==> config.mk <==
export PLATFORM = asap7
export DESIGN_NAME = mem_arbiter
export DESIGN_NICKNAME = d
export VERILOG_FILES = /design/src/rtl/mem_arb_pkg.sv /design/src/rtl/line_burst_adapter.sv /design/src/rtl/mem_arbiter.sv
export SDC_FILE = /design/constraint.sdc
export NUM_CORES = 1
export LEC_CHECK = 0
export BUFFER_PORTS_ARGS = -buffer_cell BUFx2_ASAP7_75t_R
export CORE_AREA = 1.5 1.5 33.1 33.3
export CORNER = BC
export DETAILED_ROUTE_END_ITERATION = 10
export DIE_AREA = 0 0 34.6 34.8
export SYNTH_ARGS = -nofsm -noshare
export SYNTH_HDL_FRONTEND = slang
export SYNTH_SLANG_ARGS = --single-unit
==> constraint.sdc <==
# times in ps, capacitances in fF
create_clock -name clk -period 250 [get_ports clk]
set_clock_uncertainty 20 [all_clocks]
set_input_delay 0 -clock clk [delete_from_list [all_inputs] [get_ports clk]]
set_output_delay 0 -clock clk [all_outputs]
set_load 2 [all_outputs]
==> src/rtl/mem_arb_pkg.sv <==
// Shared types and defaults for the two-client cache-to-burst-memory arbiter.
// Holds the FSM state encoding, the owner encoding and line address helpers.
package mem_arb_pkg;

  localparam int LINE_BITS_DEF = 256;
  localparam int BEAT_BITS_DEF = 64;

  // Line addresses are 32-byte aligned for the default line size.
  localparam logic [31:0] LINE_MASK = 32'hFFFF_FFE0;

  typedef enum logic [2:0] {
    IDLE = 3'd0,
    I_RD = 3'd1,
    D_RD = 3'd2,
    D_WR = 3'd3,
    DONE = 3'd4
  } arb_state_t;

  typedef enum logic [1:0] {
    OWN_NONE = 2'd0,
    OWN_I    = 2'd1,
    OWN_D    = 2'd2
  } owner_t;

  function automatic logic [31:0] line_base(input logic [31:0] addr);
    return addr & LINE_MASK;
  endfunction

endpackage

==> src/rtl/line_burst_adapter.sv <==
// Converts between a full cache line and a burst of memory beats: beat counter,
// read-line assembly and write-beat selection. Beat 0 is the least-significant slice.
module line_burst_adapter
  import mem_arb_pkg::*;
#(
  parameter int LINE_BITS = LINE_BITS_DEF,
  parameter int BEAT_BITS = BEAT_BITS_DEF
) (
  input  logic                 clk,
  input  logic                 rst,
  input  logic                 i_ren,
  input  logic                 i_wen,
  input  logic                 i_mem_resp,
  input  logic [BEAT_BITS-1:0] i_mem_rdata,
  input  logic [LINE_BITS-1:0] i_wline,
  output logic                 o_last,
  output logic [BEAT_BITS-1:0] o_wbeat,
  output logic [LINE_BITS-1:0] o_line
);

  localparam int BEATS = LINE_BITS / BEAT_BITS;
  localparam int CNT_W = (BEATS > 1) ? $clog2(BEATS) : 1;

  logic [CNT_W-1:0]     r_cnt;
  logic                 w_adv;
  logic [BEAT_BITS-1:0] w_wbeats [BEATS];

  assign w_adv  = (i_ren | i_wen) & i_mem_resp;
  assign o_last = w_adv && (r_cnt == CNT_W'(BEATS - 1));

  always_ff @(posedge clk) begin
    if (rst) begin
      r_cnt <= '0;
    end else if (w_adv) begin
      r_cnt <= o_last ? '0 : r_cnt + CNT_W'(1);
    end
  end

  for (genvar gi = 0; gi < BEATS; gi++) begin : g_slice
    logic [BEAT_BITS-1:0] r_beat;

    always_ff @(posedge clk) begin
      if (rst) begin
        r_beat <= '0;
      end else if (i_ren && i_mem_resp && (r_cnt == CNT_W'(gi))) begin
        r_beat <= i_mem_rdata;
      end
    end

    assign o_line[gi*BEAT_BITS +: BEAT_BITS] = r_beat;
    assign w_wbeats[gi] = i_wline[gi*BEAT_BITS +: BEAT_BITS];
  end

  assign o_wbeat = i_wen ? w_wbeats[r_cnt] : '0;

endmodule

==> src/rtl/mem_arbiter.sv <==
// Arbitrates icache fills and dcache fills/writebacks onto one burst memory port.
// Define ARB_RR_EN for round-robin arbitration; default is fixed dcache priority.
module mem_arbiter
  import mem_arb_pkg::*;
#(
  parameter int LINE_BITS = LINE_BITS_DEF,
  parameter int BEAT_BITS = BEAT_BITS_DEF
) (
  input  logic                 clk,
  input  logic                 rst,
  input  logic                 i_read,
  input  logic [31:0]          i_addr,
  output logic [LINE_BITS-1:0] i_rdata,
  output logic                 i_resp,
  input  logic                 d_read,
  input  logic                 d_write,
  input  logic [31:0]          d_addr,
  input  logic [LINE_BITS-1:0] d_wdata,
  output logic [LINE_BITS-1:0] d_rdata,
  output logic                 d_resp,
  output logic                 mem_read,
  output logic                 mem_write,
  output logic [31:0]          mem_addr,
  output logic [BEAT_BITS-1:0] mem_wdata,
  input  logic [BEAT_BITS-1:0] mem_rdata,
  input  logic                 mem_resp
);

  arb_state_t     r_state;
  owner_t         r_owner;
  logic [31:0]    r_addr;
  logic           r_i_resp;
  logic           r_d_resp;
`ifdef ARB_RR_EN
  logic           r_last_d;
`endif

  logic           w_i_req;
  logic           w_d_req;
  logic           w_pick_d;
  logic           w_ren;
  logic           w_wen;
  logic           w_last;
  logic [LINE_BITS-1:0] w_line;

  assign w_i_req = i_read;
  assign w_d_req = d_read | d_write;

  always_comb begin
    w_pick_d = w_d_req;
`ifdef ARB_RR_EN
    // On a tie the client that was not granted last time wins.
    w_pick_d = w_d_req && (!w_i_req || !r_last_d);
`endif
  end

  assign w_ren = (r_state == I_RD) || (r_state == D_RD);
  assign w_wen = (r_state == D_WR);

  line_burst_adapter #(
    .LINE_BITS (LINE_BITS),
    .BEAT_BITS (BEAT_BITS)
  ) u_adapter (
    .clk         (clk),
    .rst         (rst),
    .i_ren       (w_ren),
    .i_wen       (w_wen),
    .i_mem_resp  (mem_resp),
    .i_mem_rdata (mem_rdata),
    .i_wline     (d_wdata),
    .o_last      (w_last),
    .o_wbeat     (mem_wdata),
    .o_line      (w_line)
  );

  always_ff @(posedge clk) begin
    if (rst) begin
      r_state  <= IDLE;
      r_owner  <= OWN_NONE;
      r_addr   <= '0;
      r_i_resp <= 1'b0;
      r_d_resp <= 1'b0;
`ifdef ARB_RR_EN
      r_last_d <= 1'b0;
`endif
    end else begin
      r_i_resp <= 1'b0;
      r_d_resp <= 1'b0;
      case (r_state)
        IDLE: begin
          if (w_pick_d) begin
            r_owner <= OWN_D;
            r_addr  <= line_base(d_addr);
            r_state <= d_write ? D_WR : D_RD;
`ifdef ARB_RR_EN
            r_last_d <= 1'b1;
`endif
          end else if (w_i_req) begin
            r_owner <= OWN_I;
            r_addr  <= line_base(i_addr);
            r_state <= I_RD;
`ifdef ARB_RR_EN
            r_last_d <= 1'b0;
`endif
          end
        end
        I_RD, D_RD, D_WR: begin
          // The burst always runs to completion once granted.
          if (w_last) begin
            r_state  <= DONE;
            r_i_resp <= (r_owner == OWN_I);
            r_d_resp <= (r_owner == OWN_D);
          end
        end
        DONE: begin
          r_state <= IDLE;
          r_owner <= OWN_NONE;
        end
        default: r_state <= IDLE;
      endcase
    end
  end

  assign mem_read  = w_ren;
  assign mem_write = w_wen;
  assign mem_addr  = r_addr;
  assign i_resp    = r_i_resp;
  assign d_resp    = r_d_resp;
  assign i_rdata   = w_line;
  assign d_rdata   = w_line;

  a_d_rw_exclusive: assert property (@(posedge clk) disable iff (rst) !(d_read && d_write));

endmodule

### After elaboration in Yosys (flattened, before gate mapping)

Index checks and enable logic that the tools add are counted.

| word-level totals | value |
|---|---|
| logic and storage cells | 60 |
| bits in latches | 0 |
| register bits | 297 |
| memory bits (read-only) | 0 |
| memories kept | 0 |
| output and inout port bits | 612 |
| input port bits | 390 |
| memory bits (writable) | 0 |

| operators by class | value |
|---|---|
| bitwise gates (word level) | 6 |
| eq/ne operators | 11 |
| shift operators | 0 |
| div/mod/pow operators | 0 |
| muxes and demuxes | 15 |
| reductions and logical operators | 16 |
| order comparisons | 1 |
| add/sub/neg operators | 1 |
| $mul | 0 |

Operators with widths:

| kind | number |
|---|---|
| $mux W64 | 3 |
| $bmux W64 S2 | 1 |
| $mux W32 | 2 |
| $mux W3 | 3 |
| $eq A2 B2 Y1 const B | 3 |
| $eq A3 B2 Y1 const B | 2 |
| $logic_and A1 B1 Y1 | 6 |
| $mux W2 | 3 |
| $pmux W3 S2 | 1 |
| $reduce_and A2 Y1 | 3 |
| $reduce_or A3 Y1 | 2 |
| $eq A2 B1 Y1 const B | 2 |
| $pmux W2 S2 | 1 |
| $reduce_bool A2 Y1 | 2 |
| $eq A3 B1 Y1 const B | 1 |
| $eq A3 B3 Y1 const B | 1 |
| $ge A3 B3 Y1 const B | 1 |
| $logic_not A3 Y1 | 1 |
| $ne A3 B3 Y1 const B | 1 |
| $not A2 Y3 | 1 |
| $add A2 B1 Y2 const B | 1 |
| $logic_not A2 Y1 | 1 |
| $ne A2 B1 Y1 const B | 1 |
| $not A1 Y1 | 2 |
| 4 further kinds | 5 |

### Longest topological paths before layout

Gate-level depths: netlist (run 1).

| depth | value |
|---|---|
| depth after elaboration | 7 |
| gate-level depth with buffers | 6 |
| depth with buffers taken out | 3 |

### Cells and area by module

From an unflattened synthesis (run 1), not the netlist that was laid out.

| unflattened totals | value |
|---|---|
| cell total of the unflattened synthesis | 1995 |
| area total of the unflattened synthesis | 229.533 µm² |

By module, submodules not included:

| module | sequential area each (µm²) | times used | area each (µm²) | cells an instance |
|---|---|---|---|---|
| line_burst_adapter | 75.233 | 1 | 185.079 | 1517 |
| mem_arbiter | 9.914 | 1 | 44.454 | 478 |

### Least setup slack after synthesis (run 1)

No wires, ideal clock.

| timing path | value |
|---|---|
| path kind | flip-flop to flip-flop |
| start | register r_state[1] |
| end | register u_adapter.g_slice[2].r_beat[0] |
| stages on the path, launching flop included | 7 |
| library setup time | 15.2 ps |
| path buffers | 3 |
| period minus slack after synthesis | 198.2 ps |
| data required time | 214.8 ps |
| path slack | 51.8 ps |
| arrival time | 163.0 ps |
| cell sequence | DFFHQNx1 -> BUFx6f -> XOR2x2 -> AND4x1 -> BUFx3 -> BUFx4f -> OA211x2 |

| between the ends | value |
|---|---|
| longest elaborated chain between the ends | 4 |
| elaborated cells between the ends (all ways) | 5 |
| classes of those cells | eq/ne (2); reduce/logical (3) |

Ends and longest elaborated chain:

| item | line | text |
|---|---|---|
| start, declared | mem_arbiter.sv:29 | `arb_state_t r_state;` |
| start signal, assigned | mem_arbiter.sv:94 | `r_state <= d_write ? D_WR : D_RD;` |
| $eq A3 B1 Y1 / $eq A3 B2 Y1 (equally long branches) | mem_arbiter.sv:57 | `assign w_ren = (r_state == I_RD) \|\| (r_state == D_RD);` |
| $logic_or A1 B1 Y1 (*) | mem_arbiter.sv:57 |  |
| $logic_and A1 B1 Y1 (*) (2 in series) | line_burst_adapter.sv:45 | `end else if (i_ren && i_mem_resp && (r_cnt == CNT_W'(gi))) begin` |
| end signal, assigned | line_burst_adapter.sv:46 | `r_beat <= i_mem_rdata;` |
| end, declared | line_burst_adapter.sv:40 | `logic [BEAT_BITS-1:0] r_beat;` |

Mark *: on every way between the ends. The rest lies on a longest branch, timed or not.
A chain may end at the register's enable or synchronous reset.

### Worst setup path in the final report (run 1)

| timing path | value |
|---|---|
| start | register u_adapter.r_cnt[1] |
| end | output mem_wdata[55] |

| between the ends | value |
|---|---|
| longest elaborated chain between the ends | 5 |

Ends and longest elaborated chain:

| item | line | text |
|---|---|---|
| start, declared | line_burst_adapter.sv:24 | `logic [CNT_W-1:0] r_cnt;` |
| start signal, assigned | line_burst_adapter.sv:35 | `r_cnt <= o_last ? '0 : r_cnt + CNT_W'(1);` |
| $not A2 Y3 (implied by the code) | line_burst_adapter.sv:54 | `assign o_wbeat = i_wen ? w_wbeats[r_cnt] : '0;` |
| $bmux W64 S2 | line_burst_adapter.sv:54 |  |
| $mux W64 (implied by the code) (2 in series) | line_burst_adapter.sv:54 |  |
| $mux W64 | line_burst_adapter.sv:54 |  |
| end, declared | mem_arbiter.sv:24 | `output logic [BEAT_BITS-1:0] mem_wdata,` |

No other way between the ends. The select of a mux whose other input is x is not followed.

==> out/qor.yml, run 1 <==
floorplan:
  coreArea_um2: 996.2
  fp.dieH_um: 34.80
  die_x_um: 34.60
  start_util: 0.2482
  floorplan.die_area_um2: 1204
  placementRows: 117
  ios: 1002
cells_and_area:
  area_growth_pct: 50.32
  n_antenna_cell: 0
  drive_above_1_share: 0.6643
  nNetsFinal: 3862
  fin_util: 0.3730
critical_path:
  end_kind: "output port"
  timing.rr.end: "u_adapter.g_slice[1].r_beat[48]"
  rrSetupSlack_ps: -16
  r2r_cells: 7
  reg2reg_from: "u_adapter.r_cnt[0]"
  crit_required_ps: 230
  cp-start-kind: "register"
  cp.arrival_ps: 255
  path_class: "register to output port"
  crit_fanout: 25
global_routing:
  grt_max_degree: 81
  grt_overflow_total: 0
  grt_pass1_vias: 24010
  grt_util_all_layers: 0.1130
  grt_pass1_wl_mm: 16.49
timing:
  hold_viol: 0
  worst_hold_slack_ps: 1.778
  rsz0062_at_grt: "true"
  slew_headroom: 0.5702
  fmax_ghz: 3.640
  min_period_ps: 274.8
  worstMarginPinSlew_ps: 137.6
  slew_viol_final: 0
  setup_slack_ps: -24.76
  finalSetupViolCount: 102
  fin_crit_sh: 1.099
detailed_routing:
  wl_per_cell_um: 3.262
  drc: 0
  initialDrtViolationCount: 499
  routed_wl_mm: 12.31
  dr.pass1.iters: 4
  ant_nets: 0
  viasPerCell: 7.225
  vias: 27280
logic_synthesis:
  yosysWarnings: 1
  synth_flop_cell: "DFFHQNx1"
  synth.area.top_cells: "DFFHQNx1, OA211x2, BUFx2"
  yosysUniqueCellTypes: 28
  syn_inst: 2116
  ys_ff_latch: 292
  seq_area_frac_synth: 0.3444
  synth_most_common_cell: "BUFx2"
  netlist_area_um2: 247.2
  yosys-top-cells-count: "BUFx2, INVx1, OA211x2"
  avgSynthCellArea_um2: 0.1168
  synth_top_area_frac: 0.3444
  yosysTopAreaCell: "DFFHQNx1"
  synthArstFlopShare: 0
clock_tree:
  cts_root_buf: "BUFx8"
  path_clk_slew_ps: 16
  cts_max_level: 1
  cts.path.max_buffers: 3
  clk_latency_ps: 71
  cts_tree: "built"
  cts_sinks: 292
  numCtsBuffers: 18
place:
  place_congestion: 0.6346
  io_buffer_count: 986
  place_hpwl_mm: 8.941
flow_run:
  drv_cap: 0
hold_path:
  min_to: "mem_addr[11]"
  hold_class: "input pin to register"
  min-delay-start: "i_addr[11]"
  whs_path_depth: 8
power_and_ir_drop:
  total_power_mw: 5.892
  power_density_nw_per_um2: 15860
  vdd_drop_max_uv: 6032
  p_leak_nw: 249.1
outcome:
  violations: "setup timing"
  status: "finished, violations left"
[power breakdown]
part / switching [mW] / leakage, nW / internal [mW]
combinational: 1.24 / 194 / 1.20
sequential: 0.0393 / 48.0 / 1.99
clock: 0.686 / 6.85 / 0.741
[through the flow]
step / TNS [ps] / cell area, um^2 / std cells / worst slack (ps)
2_1_floorplan: 0 / 247.4 / 2120 / 51.78
3_3_place_gp: 0 / 302.7 / 3020 / 15.10
3_5_place_dp: 0 / 302.7 / 3020 / 15.41
4_1_cts: -1806 / 362.1 / 3690 / -31.75
5_1_grt: -2572 / 371.6 / 3775 / -34.67
6_report: -1575 / 371.6 / 3775 / -24.76
[what timing repair did]
item,4_1_cts,5_1_grt
hold endpoints to repair,292,15
setup buffers,9,11
hold buffers,616,65
gates cloned,16,10
resized for setup,93,62
pin swaps,19,47
setup endpoints to repair,66,150
[cell usage in the layout (no fill, tap or decap), types with 20 or more instances in the layout]
| cell type | count |
|---|---|
| DFFHQNx1 | 289 |
| AND2x4 | 26 |
| BUFx3 | 99 |
| BUFx2 | 1638 |
| AND2x2 | 41 |
| OR5x1 | 128 |
| OR4x1 | 65 |
| AOI211x1 | 64 |
| AO21x1 | 121 |
| NAND2x1 | 58 |
| OA211x2 | 350 |
| BUFx16f | 20 |
| INVx1 | 357 |
| BUFx6f | 42 |
| AOI21x1 | 64 |
| OA21x2 | 29 |
[kinds of logic after synthesis]
family | Yosys count | share of synthesized area
buffers and inverters | 842 | 0.2141
AOI/OAI and AO/OA | 632 | 0.2978
and+or+nand+nor | 347 | 0.1422
other | 1 | 0.0001769
DFF | 292 | 0.3444
xor gates and xnor gates | 2 | 0.001356
[worst max-delay path by stage]
stage                        from                               to  slack [ps]  cells after the start
2_1_floorplan          r_state[1]   u_adapter.g_slice[2].r_beat[0]          52                      6
3_5_place_dp   u_adapter.r_cnt[0]  u_adapter.g_slice[1].r_beat[48]          15                      5
5_1_grt        u_adapter.r_cnt[0]                    mem_wdata[45]         -35                      6
6_report       u_adapter.r_cnt[1]                    mem_wdata[55]         -25                      6
3_3_place_gp   u_adapter.r_cnt[0]  u_adapter.g_slice[1].r_beat[50]          15                      5
4_1_cts        u_adapter.r_cnt[0]                     mem_wdata[3]         -32                      6
[state kept, by name, indices dropped and copies added, names as in the netlist]
register                  cells
u_adapter.g_slice.r_beat    256
u_adapter.r_cnt               2
d_resp                        1
i_resp                        1
r_owner                       2
mem_addr                     27
r_state                       3
[critical path, stage by stage, from the launching register on]
cell	delay, ps
DFFHQNx2	54
BUFx6f	19
INVx3	10
BUFx6f	18
BUFx12f	20
AOI211x1	21
BUFx3	19
[layout make-up]
class,count,area (um^2)
inverter,360,16.20
clock buffer,25,6.503
fill,4623,624.6
timing repair buffer,1814,142.6
tie,5,0.2187
tap,293,8.544
clock inverter,5,1.196
sequential,292,85.21
multi-input combinational,981,111.2
[metal layers]
metal	global-route usage	routed length (um)	up-vias
M1	-	-	9804
M2	0.2210	3928	14320
M3	0.2284	5761	2561
M4	0.06275	1865	586
M5	0.03991	740	6
M6	0	9	2
M7	0.0006393	8	-
Note: power is estimated with default switching activity, not from simulation.
==> inputs of run 2 (changes only) <==
--- a/config.mk
+++ b/config.mk
@@ -6,10 +6,10 @@
 export NUM_CORES = 1
 export LEC_CHECK = 0
 export BUFFER_PORTS_ARGS = -buffer_cell BUFx2_ASAP7_75t_R
-export CORE_AREA = 1.5 1.5 33.1 33.3
+export CORE_AREA = 1.5 1.5 32.9 33.1
 export CORNER = BC
 export DETAILED_ROUTE_END_ITERATION = 10
-export DIE_AREA = 0 0 34.6 34.8
+export DIE_AREA = 0 0 34.4 34.6
 export SYNTH_ARGS = -nofsm -noshare
 export SYNTH_HDL_FRONTEND = slang
 export SYNTH_SLANG_ARGS = --single-unit
==> constraint.sdc (replaced) <==
# times in ps, capacitances in fF
create_clock -name clk -period 220 [get_ports clk]
set_clock_uncertainty 20 [all_clocks]
set_input_delay 0 -clock clk [delete_from_list [all_inputs] [get_ports clk]]
set_output_delay 0 -clock clk [all_outputs]
set_load 2 [all_outputs]
==> out/qor.yml, run 2 (same netlist as run 1, synthesis figures left out) <==
outcome:
  status: "finished, violations left"
  violations: "setup timing"
global_routing:
  grt_overflow_total: 0  # unchanged
  grt_max_degree: 54  # -33%
  grt_pass1_vias: 24220  # +0.89%
  grt_util_all_layers: 0.1123  # -0.0006364
  grt_pass1_wl_mm: 16.25  # -1.5%
flow_run:
  drv_cap: 0  # unchanged
power_and_ir_drop:
  p_leak_nw: 265.0  # +6.4%
  combPwrFrac: 0.436  # +0.022
  vdd_drop_max_uv: 7811  # +29%
  p_sw_mw: 2.271  # +16%
  pwr-share-clk: 0.230  # -0.012
  intPower_mw: 4.625  # +18%
  power_density_nw_per_um2: 18070  # +14%
  pwr-share-seq: 0.334  # -0.010
  switching_share: 0.3293  # -0.004051
timing:
  hold_viol: 0  # unchanged
  fin_crit_sh: 1.262
  fmax_ghz: 3.601
  worstMarginPinSlew_ps: 206.2  # +68.61 ps
  rsz0062_at_grt: "true"
  worst_hold_slack_ps: 6.089  # +4.311 ps
  finalSetupViolCount: 317  # +210%
  slew_viol_final: 0  # unchanged
  min_period_ps: 277.7
  setup_slack_ps: -57.70  # -32.94 ps
  slew_headroom: 0.3558  # -0.2144
critical_path:
  crit_required_ps: 200  # -30 ps
  startpoint: "u_adapter.r_cnt[0]"
  path_class: "register to output port"
  end_kind: "output port"
  reg2reg_from: "u_adapter.r_cnt[0]"
  crit_fanout: 22  # -12%
  slowest_delay_ps: 56  # +2 ps
  cp.arrival_ps: 258  # +3 ps
  crit_chain: "BUFx12f, BUFx12f, BUFx12f, NAND2x1, OA211x2, AOI211x1, BUFx3"
  cp-start-kind: "register"
  cp_common_cell: "BUFx12f"
  slowest_stage: "DFFHQNx3"
clock_tree:
  cts_sinks: 292  # unchanged
  cts_tree: "built"
  cts_root_buf: "BUFx8"
  cts.path.max_buffers: 3  # unchanged
  numCtsBuffers: 17  # -1
  path_clk_slew_ps: 15  # about the same
  cts_max_level: 1  # unchanged
  clk_latency_ps: 67  # -4 ps
detailed_routing:
  viasPerCell: 7.164  # -0.84%
  drc: 0  # unchanged
  vias: 27350  # +0.29%
  drt-m2-wl_mm: 3.816  # -2.9%
  ant_nets: 0  # unchanged
  wl_per_cell_um: 3.207  # -1.7%
  routed_wl_mm: 12.25  # -0.55%
  dr.pass1.iters: 5  # +1
  wl_m4_mm: 1.829  # -1.9%
  initialDrtViolationCount: 531  # +6.4%
  dr_wl_m3_mm: 5.854  # +1.6%
floorplan:
  floorplan.die_area_um2: 1190  # -1.1%
  ios: 1002  # unchanged
  coreArea_um2: 982.6  # -1.4%
  start_util: 0.2516  # +0.003432
  fp.dieH_um: 34.60  # -0.57%
  die_x_um: 34.40  # -0.58%
  placementRows: 116  # -0.85%
cells_and_area:
  final_cell_mix: "BUFx2, INVx1, OA211x2, DFFHQNx1, OR5x1"
  drive_above_1_share: 0.6714  # +0.007119
  largest_reg_flops: 256  # unchanged
  fin_util: 0.3884  # +0.01538
  area_growth_pct: 54.38
  layout_commonest_cell: "BUFx2"
  final_cells: 3818  # +1.1%
  fin_area_um2: 381.7  # +2.7%
  n_antenna_cell: 0  # unchanged
  nNetsFinal: 3907  # +1.2%
  regMostFlops: "u_adapter.g_slice.r_beat"
place:
  io_buffer_count: 986  # unchanged
  pre_cts_ws_ps: 4.512  # -10.89 ps
  place_hpwl_mm: 8.980  # +0.44%
  placed_area_um2: 307.0  # +1.4%
  place_congestion: 0.6492  # +2.3%
  place_inst: 3055  # +1.2%
hold_path:
  hold_class: "input pin to register"
  min-delay-start: "i_addr[27]"
-- run 2: changes by cell type in the layout (fill, tap and decap cells not counted), sizes merged --
cell	change
INV	+2
CKINVDC	-2
BUF	+45
-- run 2: final timing paths --
kind	endpoint	slack (ps)	cells after the start
worst min register to register	i_resp	17	1
worst max register to register	u_adapter.g_slice[1].r_beat[1]	-42	4
worst min-delay path	mem_addr[27]	6	8
worst max-delay path	mem_wdata[35]	-58	7
-- run 2: power by group through the flow --
stage | logic, mW | clock network, mW | registers, mW
floorplan | 1.65 | 0 | 2.37
global placement | 2.33 | 0 | 2.37
detailed placement | 2.33 | 0 | 2.37
CTS | 2.78 | 1.59 | 2.30
global route | 3.11 | 1.65 | 2.31
finish | 3.01 | 1.59 | 2.30
-- run 2: metal layers --
layer  vias up  share of wire  track usage
M1        9894              -            -
M2       14420           0.31       0.2144
M3        2468           0.48       0.2322
M4         565           0.15      0.06530
M5           4          0.060      0.03672
M6           2        0.00057            0
M7           -              0            0
-- run 2: final cells by class --
class | count | area [um^2]
clock buffers | 24 | 6.299
clock inverters | 5 | 0.9040
fillers | 4602 | 601.0
inverters | 360 | 15.94
multi-input cells | 981 | 110.9
flip-flops and latches | 292 | 85.21
well taps | 291 | 8.486
tie cells | 5 | 0.2187
repair buffers | 1860 | 153.8
-- run 2: stage by stage --
step / total power [mW] / TNS (ps)
floorplan: 4.012 / 0
global placement: 4.698 / 0
detailed placement: 4.706 / 0
CTS: 6.680 / -8203
global route: 7.062 / -11544
finish: 6.897 / -9471
-- run 2: critical path: cells and delay by family (launching register included) --
kind	cells	cell delay [ps]
buf+inv	4	75
flops	1	56
compound gates	2	30
simple gates	1	12
-- run 2: what timing repair did --
action / CTS / global route
pin swaps: 32 / 44
endpoints found under the setup margin: 66 / 335
cloned: 4 / 27
gates resized for setup: 139 / 148
hold buffers: 628 / 26
setup buffers: 22 / 34
endpoints found under the hold margin: 292 / 7
==> inputs of run 3 (changes only) <==
--- a/config.mk
+++ b/config.mk
@@ -10,6 +10,7 @@
 export CORNER = BC
 export DETAILED_ROUTE_END_ITERATION = 10
 export DIE_AREA = 0 0 34.4 34.6
+export PLACE_DENSITY_LB_ADDON = 0.12
 export SYNTH_ARGS = -nofsm -noshare
 export SYNTH_HDL_FRONTEND = slang
 export SYNTH_SLANG_ARGS = --single-unit
==> out/qor.yml, run 3 (same netlist as run 1, synthesis figures left out) <==
outcome:
  status: "finished, violations left"
  violations: "setup timing"
critical_path:
  worst-path-buf-inv: 3  # -1
  crit_chain: "BUFx6f, BUFx10, OA211x2, AOI211x1, BUFx3"
  crit_fanout: 50  # +130%
  end_kind: "output port"
  crit_family: "compound AO/OA/AOI/OAI gates"
  slowest_stage: "OA211x2"
  cp.arrival_ps: 266  # +9 ps
  crit_required_ps: 200  # about the same
  cp-start-kind: "register"
  path_class: "register to output port"
  slowest_delay_ps: 50  # -6 ps
place:
  place_congestion: 0.6077  # -6.4%
  pre_cts_ws_ps: -4.202  # -8.714 ps
  io_buffer_count: 986  # unchanged
  placed_area_um2: 306.3  # -0.22%
  place_hpwl_mm: 9.202  # +2.5%
clock_tree:
  cts_tree: "built"
  cts_root_buf: "BUFx8"
  cts_max_level: 1  # unchanged
  numCtsBuffers: 18  # +1
  clk_latency_ps: 71  # +3 ps
  cts.path.max_buffers: 3  # unchanged
  cts_sinks: 292  # unchanged
  path_clk_slew_ps: 15  # about the same
detailed_routing:
  ant_nets: 0  # unchanged
  viasPerCell: 7.117  # -0.67%
  routed_wl_mm: 12.59  # +2.8%
  wl_per_cell_um: 3.282  # +2.3%
  dr.pass1.iters: 4  # -1
  drc: 0  # unchanged
  vias: 27290  # -0.23%
  initialDrtViolationCount: 550  # +3.6%
cells_and_area:
  fillerInstances: 4990  # +8.4%
  area_growth_pct: 55.89
  nNetsFinal: 3922  # +0.38%
  seqCellArea_um2: 85.22  # about the same
  largest_reg_flops: 256  # unchanged
  regMostFlops: "u_adapter.g_slice.r_beat"
  layout_commonest_cell: "BUFx2"
  drive_above_1_share: 0.6713  # about the same
  n_antenna_cell: 0  # unchanged
  multi_input_area_um2: 111.5  # +0.55%
  fin_area_um2: 385.4  # +0.97%
  final_cell_mix: "BUFx2, INVx1, OA211x2, DFFHQNx1"
timing:
  worstMarginPinSlew_ps: 93.74  # -112.4 ps
  fin_crit_sh: 1.302  # +0.03946
  hold_viol: 0  # unchanged
  finalSetupViolCount: 322  # +1.6%
  min_period_ps: 286.4  # +8.682 ps
  slew_headroom: 0.7071  # +0.3513
  slew_viol_final: 0  # unchanged
  worst_hold_slack_ps: 4.642  # -1.447 ps
  setup_slack_ps: -66.38  # -8.682 ps
  fmax_ghz: 3.492  # -3.0%
  rsz0062_at_grt: "true"
hold_path:
  hold_class: "input pin to register"
power_and_ir_drop:
  p_leak_nw: 271.1  # +2.3%
  power_density_nw_per_um2: 18400  # +1.8%
  p_sw_mw: 2.284  # +0.56%
  vdd_drop_max_uv: 7008  # -10%
  pwr-share-seq: 0.325  # -0.009
  combPwrFrac: 0.430  # -0.006
  switching_share: 0.3221  # -0.007172
  intPower_mw: 4.806  # +3.9%
  pwr-share-clk: 0.244  # +0.014
global_routing:
  grt_max_degree: 58  # +7.4%
  grt_pass1_wl_mm: 16.54  # +1.7%
  grt_util_all_layers: 0.1139  # +0.001627
  grt_pass1_vias: 24420  # +0.81%
  grt_overflow_total: 0  # unchanged
floorplan:
  die_x_um: 34.40  # unchanged
  fp.dieH_um: 34.60  # unchanged
  start_util: 0.2516  # unchanged
  placementRows: 116  # unchanged
  ios: 1002  # unchanged
  floorplan.die_area_um2: 1190  # unchanged
  coreArea_um2: 982.6  # unchanged
flow_run:
  drv_cap: 0  # unchanged
[run 3: worst paths after layout]
check                          start                              end  slack (ps)  cells after the start
hold reg to reg           r_owner[1]                           i_resp          16                      1
setup reg to reg  u_adapter.r_cnt[0]  u_adapter.g_slice[0].r_beat[54]         -58                     11
hold / removal            i_addr[25]                     mem_addr[25]           5                      8
setup / recovery  u_adapter.r_cnt[1]                    mem_wdata[32]         -66                      5
[run 3: what timing repair did]
action / in CTS / in global routing
setup endpoints to repair: 76 / 299
gates resized for setup: 112 / 166
setup buffers: 9 / 52
hold buffers: 619 / 38
pin swaps: 25 / 143
endpoints found under the hold margin: 292 / 10
gates cloned: 5 / 39
[run 3: power groups by stage]
| stage | Combinational (mW) | Sequential, mW | Clock [mW] |
|---|---|---|---|
| detailed placement | 2.30 | 2.38 | 0 |
| CTS | 2.69 | 2.31 | 1.75 |
| floorplan | 1.65 | 2.37 | 0 |
| global placement | 2.30 | 2.38 | 0 |
| finish | 3.05 | 2.31 | 1.73 |
| global route | 3.17 | 2.31 | 1.80 |
[run 3: metal layers]
metal	vias up	wire, um	part of all wire	global-route usage
M7	-	0	0	0
M3	2166	5803	0.46	0.2283
M6	6	1	0.000079	0
M1	9927	-	-	-
M5	12	788	0.063	0.03891
M2	14620	4416	0.35	0.2279
M4	562	1579	0.13	0.06265
[run 3: worst register-to-register path, stage delays in order, from the launching register on]
cell      delay (ps)
DFFHQNx3          57
BUFx6f            20
BUFx6f            13
BUFx6f            10
BUFx6f            11
BUFx12f           13
AND4x2            33
BUFx3             17
NAND2x2           14
BUFx3             21
BUFx12f           14
OA211x2           27
[run 3: final cells by class]
| cell class | instances | share of cell area |
|---|---|---|
| Multi-Input combinational cell | 982 | 0.2892 |
| Inverter | 360 | 0.04162 |
| Timing Repair Buffer | 1873 | 0.4048 |
| Clock inverter | 4 | 0.001740 |
| Sequential cell | 292 | 0.2211 |
| Tap cell | 291 | 0.02202 |
| Tie cell | 5 | 0.0005675 |
| Clock buffer | 28 | 0.01892 |
[run 3: metrics by stage]
step | TNS [ps] | instances | util | total power [mW]
after CTS | -4078 | 3707 | 0.3720 | 6.754
final | -12252 | 3835 | 0.3922 | 7.090
after detailed placement | -66.22 | 3042 | 0.3118 | 4.678
after global routing | -13952 | 3835 | 0.3922 | 7.284
after global placement | -7.187 | 3042 | 0.3118 | 4.672
after floorplan | 0 | 2120 | - | 4.012
